### src/rtl/chacha_round_ctrl.sv
// chacha_round_ctrl
//   Sequencer for the four ChaCha column-slice quarter-round units. It gates
//   host byte writes into the state, runs ROUNDS/2 double-rounds (column,
//   diagonalise, diagonal, undiagonalise) followed by one add-back, and
//   registers the host read-back byte from the four slice output lanes.
//
// Parameters
//   ROUNDS      total ChaCha rounds, even, 2..62
//
// Ports
//   clk, rst    clock (posedge) and synchronous active-high reset
//   start       begin a block computation (honoured in IDLE/DONE only)
//   host_we     host byte write strobe (dropped while busy)
//   host_addr   host byte address {row, col, byte}
//   host_wdata  host write byte
//   host_rdata  registered OR of the four slice lanes, 1-cycle latency
//   busy        high while sequencing
//   done        sticky result-valid flag
//   q_write / q_calc / q_shift / q_add_back / q_step
//               strobes broadcast to all four slices
//   q_addr, q_data  host address/data forwarded combinationally
//   q_rdata     {slice3, slice2, slice1, slice0} data_out lanes
//
// Configuration
//   CHACHA_CTRL_SINGLE_STEP_EN  adds input `advance`; sequencing states only
//                               strobe and progress in cycles with advance=1.

module chacha_round_ctrl #(
    parameter int unsigned ROUNDS = 20
) (
    input  logic        clk,
    input  logic        rst,
    input  logic        start,
    input  logic        host_we,
    input  logic [5:0]  host_addr,
    input  logic [7:0]  host_wdata,
    output logic [7:0]  host_rdata,
    output logic        busy,
    output logic        done,
    output logic        q_write,
    output logic        q_calc,
    output logic        q_shift,
    output logic        q_add_back,
    output logic [1:0]  q_step,
    output logic [5:0]  q_addr,
    output logic [7:0]  q_data,
`ifdef CHACHA_CTRL_SINGLE_STEP_EN
    input  logic        advance,
`endif
    input  logic [31:0] q_rdata
);

    localparam logic [5:0] DOUBLES = 6'(ROUNDS / 2);

    typedef enum logic [2:0] {
        S_IDLE,
        S_COL,
        S_DIAG,
        S_DGCALC,
        S_UNDIAG,
        S_ADD,
        S_DONE
    } state_t;

    state_t     state;
    logic [5:0] round_cnt;
    logic [2:0] sub_cnt;
    logic       adv;

`ifdef CHACHA_CTRL_SINGLE_STEP_EN
    assign adv = advance;
`else
    assign adv = 1'b1;
`endif

    assign q_addr = host_addr;
    assign q_data = host_wdata;

    // Per-cycle column-rotation step while diagonalising: rows b, c, d move
    // by 1, 2, 3 columns as 1,2,2,3,3,3 single-column shifts.
    function automatic logic [1:0] diag_step(input logic [2:0] s);
        case (s)
            3'd0:      return 2'd1;
            3'd1, 3'd2: return 2'd2;
            default:   return 2'd3;
        endcase
    endfunction

    // Undiagonalise completes each row rotation to a full 4 columns.
    function automatic logic [1:0] undiag_step(input logic [2:0] s);
        case (s)
            3'd0, 3'd1, 3'd2: return 2'd1;
            3'd3, 3'd4:       return 2'd2;
            default:          return 2'd3;
        endcase
    endfunction

    // Moore decode of the sequencing state; only q_write looks at host_we.
    always_comb begin
        q_write    = 1'b0;
        q_calc     = 1'b0;
        q_shift    = 1'b0;
        q_add_back = 1'b0;
        q_step     = 2'd0;
        case (state)
            S_IDLE, S_DONE: q_write = host_we;
            S_COL, S_DGCALC: begin
                q_calc = adv;
                q_step = adv ? sub_cnt[1:0] : 2'd0;
            end
            S_DIAG: begin
                q_shift = adv;
                q_step  = adv ? diag_step(sub_cnt) : 2'd0;
            end
            S_UNDIAG: begin
                q_shift = adv;
                q_step  = adv ? undiag_step(sub_cnt) : 2'd0;
            end
            S_ADD: q_add_back = adv;
            default: ;
        endcase
    end

    always_ff @(posedge clk) begin
        if (rst) begin
            state      <= S_IDLE;
            round_cnt  <= '0;
            sub_cnt    <= '0;
            busy       <= 1'b0;
            done       <= 1'b0;
            host_rdata <= '0;
        end else begin
            host_rdata <= q_rdata[7:0] | q_rdata[15:8] | q_rdata[23:16] | q_rdata[31:24];
            case (state)
                S_IDLE, S_DONE: begin
                    if (start) begin
                        state     <= S_COL;
                        round_cnt <= '0;
                        sub_cnt   <= '0;
                        busy      <= 1'b1;
                        done      <= 1'b0;
                    end else if (host_we) begin
                        done <= 1'b0;
                    end
                end
                S_COL: if (adv) begin
                    if (sub_cnt == 3'd3) begin
                        sub_cnt <= '0;
                        state   <= S_DIAG;
                    end else begin
                        sub_cnt <= sub_cnt + 3'd1;
                    end
                end
                S_DIAG: if (adv) begin
                    if (sub_cnt == 3'd5) begin
                        sub_cnt <= '0;
                        state   <= S_DGCALC;
                    end else begin
                        sub_cnt <= sub_cnt + 3'd1;
                    end
                end
                S_DGCALC: if (adv) begin
                    if (sub_cnt == 3'd3) begin
                        sub_cnt <= '0;
                        state   <= S_UNDIAG;
                    end else begin
                        sub_cnt <= sub_cnt + 3'd1;
                    end
                end
                S_UNDIAG: if (adv) begin
                    if (sub_cnt == 3'd5) begin
                        sub_cnt   <= '0;
                        round_cnt <= round_cnt + 6'd1;
                        state     <= (round_cnt + 6'd1 == DOUBLES) ? S_ADD : S_COL;
                    end else begin
                        sub_cnt <= sub_cnt + 3'd1;
                    end
                end
                S_ADD: if (adv) begin
                    state <= S_DONE;
                    busy  <= 1'b0;
                    done  <= 1'b1;
                end
                default: begin
                    state <= S_IDLE;
                    busy  <= 1'b0;
                    done  <= 1'b0;
                end
            endcase
        end
    end

endmodule

### config.mk
export PLATFORM = ihp-sg13g2
export DESIGN_NAME = chacha_round_ctrl
export DESIGN_NICKNAME = d
export VERILOG_FILES = /design/src/rtl/chacha_round_ctrl.sv
export SDC_FILE = /design/constraint.sdc
export NUM_CORES = 1
export LEC_CHECK = 0
export BUFFER_PORTS_ARGS = -buffer_cell sg13g2_buf_2
export CELL_PAD_IN_SITES_DETAIL_PLACEMENT = 2
export CELL_PAD_IN_SITES_GLOBAL_PLACEMENT = 2
export CORE_MARGIN = 35
export CORE_UTILIZATION = 28
export CTS_BUF_LIST = sg13g2_buf_16
export CTS_CLUSTER_SIZE = 4
export DETAILED_ROUTE_END_ITERATION = 12
export GPL_TIMING_DRIVEN = 0
export PLACE_DENSITY_LB_ADDON = 0.1
export SYNTH_ARGS = -nofsm -noshare
export SYNTH_HDL_FRONTEND = slang
export SYNTH_SLANG_ARGS = --single-unit
### constraint.sdc
create_clock -name clk -period 1.1 [get_ports clk]
set_input_delay 0 -clock clk [delete_from_list [all_inputs] [get_ports clk]]
set_output_delay 0 -clock clk [all_outputs]
set_load 0.02 [all_outputs]
=== Yosys cells after proc, flatten, opt, wreduce, memory -nomap -nowiden ===
Cells that the tools add are included.

* Flip-flop bits (word level): 22
* Latch bits: 0
* Memory bits (writable): 0
* Memory bits (read-only): 0
* Input port bits: 50
* Output and inout port bits: 30
* Logic and storage cells: 72
* Memories kept: 0

* Add/subtract/negate cells: 2
* $mul: 0
* Div/mod/pow operators: 0
* Order comparisons: 0
* Equal/unequal tests: 18
* Shift operators: 0
* Muxes and demuxes: 26
* Bitwise logic cells: 4
* Reductions and logical operators: 16

{| class="wikitable"
|+ Operators by type and width
! operator !! count
|-
| 2-to-1 mux 3 bit || 9
|-
| bitwise OR 8 bit || 3
|-
| one-hot mux 3 bit (6 select lines) || 1
|-
| equality test 3 bit (second input constant) || 5
|-
| equality test 3 x 2 -> 1 bit (second input constant) || 4
|-
| 2-to-1 mux 6 bit || 2
|-
| one-hot mux 6 bit (2 select lines) || 1
|-
| inequality test 2 bit (second input constant) || 5
|-
| OR reduction 2 bit || 5
|-
| one-hot mux 3 bit (3 select lines) || 1
|-
| one-hot mux 2 bit (2 select lines) || 2
|-
| 2-to-1 mux 1 bit || 7
|-
| adder 6 x 1 -> 6 bit (second input constant) || 1
|-
| equality test 3 x 1 -> 1 bit (second input constant) || 2
|-
| equality test 6 x 4 -> 1 bit (second input constant) || 1
|-
| logical NOT 3 bit || 2
|-
| one-hot mux 2 bit (3 select lines) || 1
|-
| AND reduction 2 bit || 3
|-
| AND reduction 5 bit || 1
|-
| OR reduction 4 bit || 1
|-
| adder 3 x 1 -> 3 bit (second input constant) || 1
|-
| inequality test 3 bit (second input constant) || 1
|-
| one-hot mux 1 bit (3 select lines) || 1
|-
| AND reduction 3 bit || 1
|-
| other kinds (5) || 5
|}

=== Logic depth before layout (Yosys ltp) ===
Gate-level depths: netlist of the first run.

* Depth after elaboration: 5
* Gate-level depth with buffers: 6
* Depth with buffers taken out: 4

=== Worst setup path before layout of the first run ===
No wires, ideal clock.

* Path kind: register -> register
* Start: register state[1]
* End: register round_cnt[5]
* Library setup time: 0.119 ns
* Arrival: 0.852 ns
* Required time: 0.981 ns
* Path slack: 0.129 ns
* Cell stages (with the launch flop): 7
* Buffers on the path: 2
* Clock period less this slack: 0.971 ns
* Cell sequence: dfrbpq_1 buf_8 or2_1 buf_2 nor3_2 mux2_1 a21o_1

* Word-level cells in the longest chain between the ends: 4
* Elaborated cells between the ends (all ways): 9
* Classes of those cells: eq/ne (4); mux (1); reduce/logical (4)

{| class="wikitable"
|+ RTL lines
! element !! line !! RTL
|-
| start, declared || 65 || <nowiki>state_t state;</nowiki>
|-
| start signal, assigned || 174 || <nowiki>state <= (round_cnt + 6'd1 == DOUBLES) ? S_ADD : S_COL;</nowiki>
|-
| equality test 3 bit / logical NOT 3 bit (equally long branches) || 134 || <nowiki>case (state)</nowiki>
|-
| OR reduction 2 bit || 134 ||
|-
| inequality test 2 bit (no line) / nonzero test 2 bit (equally long branches) || -- ||
|-
| AND reduction 3 bit (no line) || -- ||
|-
| end signal, assigned || 173 || <nowiki>round_cnt <= round_cnt + 6'd1;</nowiki>
|-
| end, declared || 66 || <nowiki>logic [5:0] round_cnt;</nowiki>
|}

Parallel ways exist; a longest one is shown, timed or not.
A chain may end at the register's enable or synchronous reset.

=== Final worst setup path of the first run ===
* Start: register state[2]
* End: register round_cnt[3]

Same word-level chain as after synthesis.

==> summary.md, run 1 <==
| Metric | Value |
|---|---|
| Routed vias/inst | `5.15` |
| Cells after DPL | `282` |
| Register area | `1080 sq um` |
| Die ar. | `27900 sq um` |
| Routed WL per cell | `32.3 um` |
| CP startpoint kind | `register` |
| Via count | `1571` |
| PortBufs | `64` |
| DRT Pass-1 Iters | `4` |
| Worst-path maximum fanout | `7` |
| Top Family by Delay on Critical Path | `buffers and inverters` |
| Design Power | `2290 uW` |
| Fill cells | `621` |
| Crit path required time | `1110 ps` |
| Final wirelength | `9.86 mm` |
| Initial antenna violation count | `0` |
| Min Tclk post-route | `1080 ps` |
| Maximum Capacitance Violations | `0` |
| Hold_ws | `54.8 ps` |
| Worst skew pair latency | `140 ps` |
| Vias in the first global route | `1683` |
| # DRC | `0` |
| Main synth FF type | `dfrbpq_1` |
| Starting DRT DRC Count | `86` |
| Root Buffer | `buf_16` |
| CTS Buffer Depth | `2` |
| Worst slew margin | `91.6%` |
| Clock power share | `40.9%` |
| Worst stage delay on the critical path | `190 ps` |
| Worst Skew | `2.86 ps` |
| Outcome | `complete, no violations` |
| Mapped Cells | `188` |
| Slack of the critical path | `15.7 ps` |
| Arrival time worst endpoint | `1090 ps` |
| WP buf/inv | `2` |
| Max Slew Vio Count | `0` |
| Dpl hpwl | `7.84 mm` |
| Synth area leader | `dfrbpq_1` |
| Global-route usage over all layers | `4.54%` |
| Pins over their fanout limit | `0` |
| Flops & latches, synth | `22` |
| Distinct cells, synth | `31` |
| Int Pwr | `1880 uW` |
| CP cell instances | `buf_1, xnor2_1, nand3_1, buf_4, a221oi_1, nor3_1` |
| Synth top area cells | `dfrbpq_1 (41%), nor4_1 (6.2%), nor2_1 (6.0%), a21oi_1 (5.8%), buf_1 (5.8%)` |
| DIE HEIGHT | `167 um` |
| Mean Syn Cell Area | `14.1 sq um` |
| Design area | `3950 sq um` |
| Global route overflow | `0` |
| Num rows | `24` |
| Area share of the largest cell type after synthesis | `40.8%` |
| Max Clk Rate | `0.922 GHz` |
| Max IR drop VDD | `0.00980 V` |
| Dpl cell area | `3440 sq um` |
| Worst min-delay path class | `in -> reg` |
| Die width | `167 um` |
| Largest net degree at the start of global routing | `9` |
| Final period util | `98.6%` |
| Pleak | `0.313 uW` |
| Setup crit end kind | `register` |
| Count of warnings emitted by yosys | `1` |
| Final hold violation count | `0` |
| Non-filler cells, final | `305` |
| Layout cell share with drive strength beyond 1 | `31.5%` |
| Cts bufs inserted | `5` |
| Synth top cells by count | `dfrbpq_1 (22), nor2_1 (22), buf_1 (21)` |
| CTS sink count | `22` |
| WS Path Type | `reg -> reg` |
| Switch Pwr | `414 uW` |
| Inserted Diodes | `0` |
| Initial Util | `30.0%` |
| Core ar. | `8800 sq um` |
| Sw Ratio | `18.1%` |
| Comb pwr share | `10.6%` |
| GPL Wtd Cong | `0.554` |
| Seq pwr share | `48.5%` |
| Worst Tran Pin Value | `211 ps` |
| First-pass GRT wire length | `13.6 mm` |
| Register area share after synthesis | `40.8%` |
| Multi-input gate area | `1310 sq um` |
| Clock-pin slew on the worst setup and hold paths | `20 ps` |
| Nets | `355` |
| I/O pin cnt | `80` |
| CTS tree | `done` |
| Pwr Density | `580 nW/um^2` |
| Mapped Area | `2640 sq um` |
| # Taps | `0` |
| Area growth syn-to-layout | `49.6%` |
| Pre-CTS setup slack | `-185 ps` |
| Crit-path slowest cell | `dfrbpq_2` |
| Htree depth | `2` |
| Antenna viol nets, final | `0` |
| Setup violations, final | `0` |
==> state kept, by name (all words and copies together), names as in the netlist <==
register,flops
busy,1
done,1
host_rdata,8
round_cnt,6
state,3
sub_cnt,3
==> worst paths after layout <==
kind	startpoint	to	slack, ps	depth (start not counted)
worst max-delay path	state[2]$_SDFFE_PP0P_	round_cnt[3]$_SDFFE_PP0P_	20	6
worst min register to register	done$_SDFFE_PP0P_	done$_SDFFE_PP0P_	290	2
worst max register to register	state[2]$_SDFFE_PP0P_	round_cnt[3]$_SDFFE_PP0P_	20	6
worst min-delay path	q_rdata[8]	host_rdata[0]$_SDFF_PP0_	50	3
==> placed cells by master (no fill, tap or decap), types with 4 or more instances in the layout <==
cell type / n
a21o_1: 5
a21oi_1: 15
buf_1: 39
buf_16: 6
buf_2: 67
buf_8: 6
dfrbpq_1: 20
inv_1: 9
nand2_1: 11
nand2b_1: 9
nand3_1: 10
nand4_1: 4
nor2_1: 22
nor2b_1: 4
nor3_1: 4
nor4_1: 12
o21ai_1: 8
tiehi: 22
==> metrics by stage <==
step,TNS [ps],utilization (%)
after global routing,-116,44.9
final,0,44.9
after detailed placement,-1040,39.1
after global placement,-30.5,38.4
after floorplan,0,-
after CTS,0,43.3
==> power by group through the flow <==
stage	sequential, uW	clock [uW]	combinational, uW
finish	1110	937	243
global route	1110	984	267
CTS	1110	953	240
detailed placement	1120	0	235
global placement	1120	0	225
floorplan	1130	0	103
==> timing repair <==
item	4_1_cts	5_1_grt
endpoints found under the setup margin	14	10
pin swaps	2	7
endpoints found under the hold margin	0	0
setup buffers	7	11
resized for setup	16	15
hold buffers	0	0
==> worst reg2reg max path, stage delays in order (launching register included) <==
cell      delay, ps
dfrbpq_2        190
buf_1            90
xnor2_1         180
nand3_1         130
buf_4           120
a221oi_1        170
nor3_1           60
==> kinds of logic after synthesis <==
family / Yosys count / share of synthesized area (%)
mux: 4 / 2.82
xor+xnor: 2 / 1.10
flops: 22 / 40.8
simple gates: 90 / 30.9
other cells: 1 / 0.275
buf+inv: 35 / 11.3
compound gates: 34 / 12.8
==> layer usage <==
metal / vias up / part of all wire, % / wire [um] / global-route usage (%)
Metal1: 864 / - / - / -
Metal2: 699 / 63 / 6160 / 12.4
Metal3: 8 / 37 / 3670 / 6.38
Metal4: 0 / 0.19 / 19 / 0
Metal5: - / 0 / 0 / 0
==> cell type report <==
| type | instances | share of cell area, % |
|---|---|---|
| Multi-Input combinational cell | 130 | 33.1 |
| Inverter | 8 | 1.15 |
| Buffer | 25 | 6.11 |
| Sequential cell | 22 | 27.4 |
| Tie cell | 22 | 4.04 |
| Clock buffer | 5 | 5.74 |
| Timing Repair Buffer | 91 | 22.3 |
| Clock inverter | 2 | 0.275 |
(Power assumes the default switching activity.)
==> run 2, diff against run 1 <==
ABC_AREA = 0   (was unset)
CTS_BUF_LIST = sg13g2_buf_4   (was sg13g2_buf_16)
PLACE_DENSITY = 0.85   (was unset)
PLACE_DENSITY_LB_ADDON = unset   (was 0.1)
==> run 2 against run 1 <==
  * Non-clock buffer count is 14 higher
  * Setup slack better by 4.0 ps
  * Fmax is 0.37% higher
  * Clock power is 61% lower
  * Largest power group unchanged
  * Core utilization is 2.2 points higher
  * Global-route usage is 0.38 points higher
  * Critical path depth is 2 higher
  * Sequential share of layout area is 1.1 points lower
==> summary.md, run 2 (same netlist as run 1, synthesis figures left out) <==
| Metric | Value |
|---|---|
| Routed vias/inst | `5.38 (+4.5%)` |
| Most frequent cells in the layout | `buf_2 (71), buf_1 (35), tiehi (22)` |
| Largest net degree at the start of global routing | `9 (unchanged)` |
| Vias in the first global route | `1891 (+12%)` |
| Pleak | `0.308 uW (-1.9%)` |
| Routed WL per cell | `33.7 um (+4.3%)` |
| Min Tclk post-route | `1080 ps (-4.01 ps)` |
| Worst slew margin | `91.7% (about the same)` |
| Max reg flops | `8 (unchanged)` |
| Crit path required time | `1100 ps (about the same)` |
| Top Family by Delay on Critical Path | `buffers and inverters` |
| # Taps | `0 (unchanged)` |
| Regs by FF count | `host_rdata x8, round_cnt x6` |
| WP buf/inv | `5 (+3)` |
| DIE HEIGHT | `167 um (unchanged)` |
| Die ar. | `27900 sq um (unchanged)` |
| Reg-to-reg startpoint | `sub_cnt[1]$_SDFFE_PP0P_` |
| Area growth syn-to-layout | `56.9%` |
| Final wirelength | `10.8 mm (+9.1%)` |
| Worst min-delay path class | `in -> reg` |
| First-pass GRT wire length | `15.0 mm (+10%)` |
| Non-filler cells, final | `319 (+4.6%)` |
| Clock-pin slew on the worst setup and hold paths | `50 ps (+30 ps)` |
| Setup crit end kind | `primary output` |
| Cells after DPL | `282 (unchanged)` |
| Final period util | `98.2% (-0.36 points)` |
| Worst stage delay on the critical path | `200 ps (about the same)` |
| Max IR drop VDD | `0.00495 V (-50%)` |
| Antenna viol nets, final | `0 (unchanged)` |
| Arrival time worst endpoint | `1080 ps (about the same)` |
| Max Clk Rate | `0.926 GHz (+0.37%)` |
| Initial Util | `30.0% (unchanged)` |
| TNS Setup | `0 ps (unchanged)` |
| DR WL Metal3 | `4.44 mm (+21%)` |
| Register area | `1090 sq um (+0.50%)` |
| Metal4 wire len | `100 um (+430%)` |
| Register-to-Register Setup Slack | `40 ps (+20 ps)` |
| Layout cell share with drive strength beyond 1 | `33.9% (+2.4 points)` |
| Worst Tran Pin Value | `209 ps (-1.80 ps)` |
| Via count | `1717 (+9.3%)` |
| Root Buffer | `buf_4` |
| Maximum Capacitance Violations | `0 (unchanged)` |
| Crit path depth | `8 (+2)` |
| Global route overflow | `0 (unchanged)` |
| DRT Pass-1 Iters | `4 (unchanged)` |
| Htree depth | `2 (unchanged)` |
| I/O pin cnt | `80 (unchanged)` |
| Final hold violation count | `0 (unchanged)` |
| Worst skew pair latency | `200 ps (+60 ps)` |
| CTS tree | `done` |
| Dpl hpwl | `8.00 mm (+2.0%)` |
| Die width | `167 um (unchanged)` |
| Num rows | `24 (unchanged)` |
| Global-route usage over all layers | `4.92% (+0.38 points)` |
| Outcome | `complete, no violations` |
| CP startpoint kind | `register` |
| Crit path launch | `state[2]$_SDFFE_PP0P_` |
| Worst Skew | `1.94 ps (-0.921 ps)` |
| Pwr Density | `422 nW/um^2 (-27%)` |
| Design area | `4140 sq um (+4.9%)` |
| GPL Wtd Cong | `0.579 (+4.5%)` |
| Dpl cell area | `3440 sq um (unchanged)` |
| Biggest register | `host_rdata` |
| R2r endpoint | `round_cnt[5]$_SDFFE_PP0P_` |
| # DRC | `0 (unchanged)` |
| CP cell instances | `buf_8, buf_16, buf_16, buf_16, a21o_1, a21oi_2, nor4_2, buf_2` |
| Crit-path slowest cell | `dfrbpq_2` |
| Most used cell along the critical path | `buf_16` |
| CTS Buffer Depth | `2 (unchanged)` |
| Inserted Diodes | `0 (unchanged)` |
| Fill cells | `617 (-0.64%)` |
| RSZ-0062 raised after global routing | `yes` |
| Core ar. | `8800 sq um (unchanged)` |
| PortBufs | `64 (unchanged)` |
| Commonest non-fill, non-tap cell in the layout | `buf_2` |
| Starting DRT DRC Count | `63 (-27%)` |
| Metal2 Wirelength | `6.21 mm (+0.78%)` |
| Critical Path End | `q_step[0]` |
| Multi-input gate area | `1320 sq um (+0.69%)` |
| Worst-path maximum fanout | `7 (unchanged)` |
| Nets | `369 (+3.9%)` |
| Design Power | `1750 uW (-24%)` |
| Max Slew Vio Count | `0 (unchanged)` |
| Initial antenna violation count | `0 (unchanged)` |
| WS Path Type | `reg -> out` |
| Pins over their fanout limit | `0 (unchanged)` |
| Cts bufs inserted | `5 (unchanged)` |
| Reg2Reg Depth | `5 (-1)` |
| Setup violations, final | `0 (unchanged)` |
| CTS sink count | `22 (unchanged)` |
-- run 2: cell types whose count changed in the layout (fill, tap and decap cells not counted) --
cell           previous run  this run
dfrbpq_1                 20        17
nor2_2                    1         2
nand2b_2                  0         1
dlygate4sd3_1             0        11
buf_4                     3         7
dfrbpq_2                  2         5
nor2_1                   22        21
buf_1                    39        35
buf_8                     6         7
nand2b_1                  9         8
buf_2                    67        71
buf_16                    6         4
-- run 2: what timing repair did --
action | CTS | global route
resized for setup | 26 | 22
endpoints found under the hold margin | 6 | 0
hold buffers | 11 | 0
pin swaps | 5 | 6
setup buffers | 11 | 11
endpoints found under the setup margin | 16 | 13
-- run 2: stage by stage --
stage / util [%] / setup WS [ps] / hold slack, ps
after global placement: 38.4 / 2.55 / 145
after floorplan: - / 129 / 91.4
after detailed placement: 39.1 / -200 / 148
after CTS: 44.9 / 6.04 / 3.87
after global routing: 47.1 / -67.4 / 13.1
final: 47.1 / 19.7 / 8.24
-- run 2: routing by layer --
layer / vias up / GRT usage [%] / part of all wire, %
Metal1: 898 / - / -
Metal2: 789 / 12.5 / 58
Metal3: 30 / 7.64 / 41
Metal4: 0 / 0 / 0.93
Metal5: - / 0 / 0
-- run 2: report_power, final --
group / total (uW) / internal [uW] / switching (uW)
clock network: 365 / 173 / 191
registers: 1110 / 1100 / 10.1
logic: 272 / 128 / 144
-- run 2: final cells by class --
| type | instances | area share [%] |
|---|---|---|
| Multi-Input combinational cell | 130 | 31.7 |
| Timing Repair Buffer | 105 | 27.9 |
| Sequential cell | 22 | 26.2 |
| Buffer | 25 | 7.14 |
| Tie cell | 22 | 3.85 |
| Clock buffer | 5 | 1.75 |
| Inverter | 8 | 1.09 |
| Clock inverter | 2 | 0.263 |
-- run 2: worst min path at each step --
stage | end | start | slack, ps | cells after the start
after floorplan | q_addr[0] | host_addr[0] | 90 | 1
after global placement | q_addr[4] | host_addr[4] | 140 | 2
after detailed placement | q_data[1] | host_wdata[1] | 150 | 2
after CTS | host_rdata[7]$_SDFF_PP0_ | q_rdata[7] | 4 | 3
after global routing | host_rdata[3]$_SDFF_PP0_ | q_rdata[11] | 10 | 3
final | host_rdata[2]$_SDFF_PP0_ | q_rdata[10] | 8 | 3
-- run 2: worst register-to-register path: stages, from the launching register on --
cell	delay, ps
dfrbpq_2	210
buf_16	90
nand3b_1	170
nor3_2	180
mux2_1	200
a21o_1	100
==> run 3, diff against run 2 <==
clock period = 1.2 ns   (was 1.1 ns; I/O delays follow)
==> run 3 against run 2 <==
  * Critical path depth unchanged
  * Highest routed layer unchanged
  * Clock skew up 0.57 ps
  * Critical endpoint unchanged
  * Setup slack better by 30 ps
  * Critical path type unchanged
  * Design area down 6.5%
==> summary.md, run 3 (same netlist as run 1, synthesis figures left out) <==
| Metric | Value |
|---|---|
| Outcome | `complete, no violations` |
| CP startpoint kind | `register` |
| Setup violations, final | `0 (unchanged)` |
| Maximum Capacitance Violations | `0 (unchanged)` |
| Die ar. | `27900 sq um (unchanged)` |
| # Taps | `0 (unchanged)` |
| Pwr Density | `410 nW/um^2 (-2.9%)` |
| Routed WL per cell | `33.6 um (-0.30%)` |
| Max IR drop VDD | `0.00454 V (-8.3%)` |
| TNS Setup | `0 ps (unchanged)` |
| Num rows | `24 (unchanged)` |
| I/O pin cnt | `80 (unchanged)` |
| Final hold violation count | `0 (unchanged)` |
| Slack of the critical path | `49.6 ps (+29.9 ps)` |
| DR WL Metal3 | `4.37 mm (-1.8%)` |
| Root Buffer | `buf_4` |
| Worst skew pair latency | `200 ps (about the same)` |
| Clock-pin slew on the worst setup and hold paths | `50 ps (about the same)` |
| Worst min-delay path class | `in -> reg` |
| DRT Pass-1 Iters | `4 (unchanged)` |
| Largest net degree at the start of global routing | `9 (unchanged)` |
| Min Tclk post-route | `1150 ps` |
| Metal4 wire len | `26 um (-74%)` |
| Die width | `167 um (unchanged)` |
| Max Slew Vio Count | `0 (unchanged)` |
| Max reg flops | `8 (unchanged)` |
| Initial antenna violation count | `0 (unchanged)` |
| Global route overflow | `0 (unchanged)` |
| Setup crit end kind | `primary output` |
| Layout cell share with drive strength beyond 1 | `30.9% (-2.9 points)` |
| Starting DRT DRC Count | `45 (-29%)` |
| Global-route usage over all layers | `4.80% (-0.12 points)` |
| Via count | `1665 (-3.0%)` |
| # DRC | `0 (unchanged)` |
| Commonest non-fill, non-tap cell in the layout | `buf_2` |
| Worst-path maximum fanout | `8 (+1)` |
| WS Path Type | `reg -> out` |
| Worst Tran Pin Value | `219 ps (+9.44 ps)` |
| CTS Buffer Depth | `2 (unchanged)` |
| Final period util | `95.9%` |
| First-pass GRT wire length | `14.7 mm (-2.4%)` |
| Nets | `357 (-3.3%)` |
| Core ar. | `8800 sq um (unchanged)` |
| Area growth syn-to-layout | `46.7%` |
| Pins over their fanout limit | `0 (unchanged)` |
| Final wirelength | `10.3 mm (-4.1%)` |
| CTS tree | `done` |
| Metal2 Wirelength | `5.93 mm (-4.6%)` |
| Worst Skew | `2.51 ps (+0.568 ps)` |
| PortBufs | `64 (unchanged)` |
| Worst slew margin | `91.3% (-0.38 points)` |
| Arrival time worst endpoint | `1150 ps (+70 ps)` |
| Antenna viol nets, final | `0 (unchanged)` |
| Initial Util | `30.0% (unchanged)` |
| DIE HEIGHT | `167 um (unchanged)` |
| CTS sink count | `22 (unchanged)` |
| Max Clk Rate | `0.869 GHz` |
| Fill cells | `623 (+0.97%)` |
| Pleak | `0.320 uW (+4.2%)` |
| Biggest register | `host_rdata` |
| GPL Wtd Cong | `0.579 (unchanged)` |
| Vias in the first global route | `1858 (-1.7%)` |
| Crit path required time | `1200 ps (+100 ps)` |
| Htree depth | `2 (unchanged)` |
| Routed vias/inst | `5.42 (+0.76%)` |
| Dpl hpwl | `8.00 mm (unchanged)` |
| Pre-CTS setup slack | `-99.7 ps (+100 ps)` |
| Cts bufs inserted | `5 (unchanged)` |
| Most frequent cells in the layout | `buf_2 (70), buf_1 (26), nor2_1 (22), tiehi (22), dfrbpq_1 (21)` |
| Inserted Diodes | `0 (unchanged)` |
| Regs by FF count | `host_rdata x8, round_cnt x6` |
-- run 3: per-stage QoR --
| step | total power, uW | hold slack, ps | std cells | instance area (sq um) | util [%] |
|---|---|---|---|---|---|
| 4_1_cts | 1600 | 3.87 | 305 | 3800 | 43.2 |
| 3_5_place_dp | 1240 | 148 | 282 | 3440 | 39.1 |
| 2_1_floorplan | 1130 | 91.4 | 209 | 2790 | - |
| 5_1_grt | 1650 | 13.1 | 307 | 3880 | 44.1 |
| 6_report | 1590 | 8.22 | 307 | 3880 | 44.1 |
| 3_3_place_gp | 1230 | 145 | 273 | 3370 | 38.4 |
-- run 3: timing repair --
item                                    4_1_cts  5_1_grt
setup buffers                                 5        2
hold buffers                                 11        0
pin swaps                                     3        4
resized for setup                            12       11
endpoints found under the setup margin        9        8
cloned                                        0        0
endpoints found under the hold margin         6        0
-- run 3: final timing paths --
path	start	to	slack (ps)	depth (start not counted)
worst max-delay path	state[2]$_SDFFE_PP0P_	q_step[0]	50	8
worst min-delay path	q_rdata[10]	host_rdata[2]$_SDFF_PP0_	8	3
worst max register to register	sub_cnt[1]$_SDFFE_PP0P_	round_cnt[5]$_SDFFE_PP0P_	50	7
worst min register to register	done$_SDFFE_PP0P_	done$_SDFFE_PP0P_	310	2
-- run 3: area by class of cell --
cell class	count	area [sq um]	area share (%)
Tie cell	22	160	4.12
Timing Repair Buffer	91	953	24.6
Clock buffer	5	72.6	1.87
Inverter	8	43.5	1.12
Sequential cell	22	1080	27.9
Multi-Input combinational cell	130	1280	33.1
Clock inverter	2	10.9	0.281
Buffer	27	274	7.07
-- run 3: layer usage --
metal / vias up / part of all wire (%) / GRT usage (%)
Metal3: 14 / 42 / 7.58
Metal2: 782 / 57 / 12.0
Metal4: 0 / 0.25 / 0
Metal5: - / 0 / 0
Metal1: 869 / - / -
-- run 3: worst max-delay path: stages (launching register included) --
cell	delay, ps
dfrbpq_2	200
buf_8	80
buf_8	80
buf_8	70
buf_8	80
a21o_1	110
a21oi_2	60
nor4_1	130
buf_2	140
-- run 3: power breakdown --
group / internal, uW / switching [uW]
Sequential: 1010 / 7.81
Combinational: 110 / 130
Clock: 159 / 174
Total: 1280 / 311
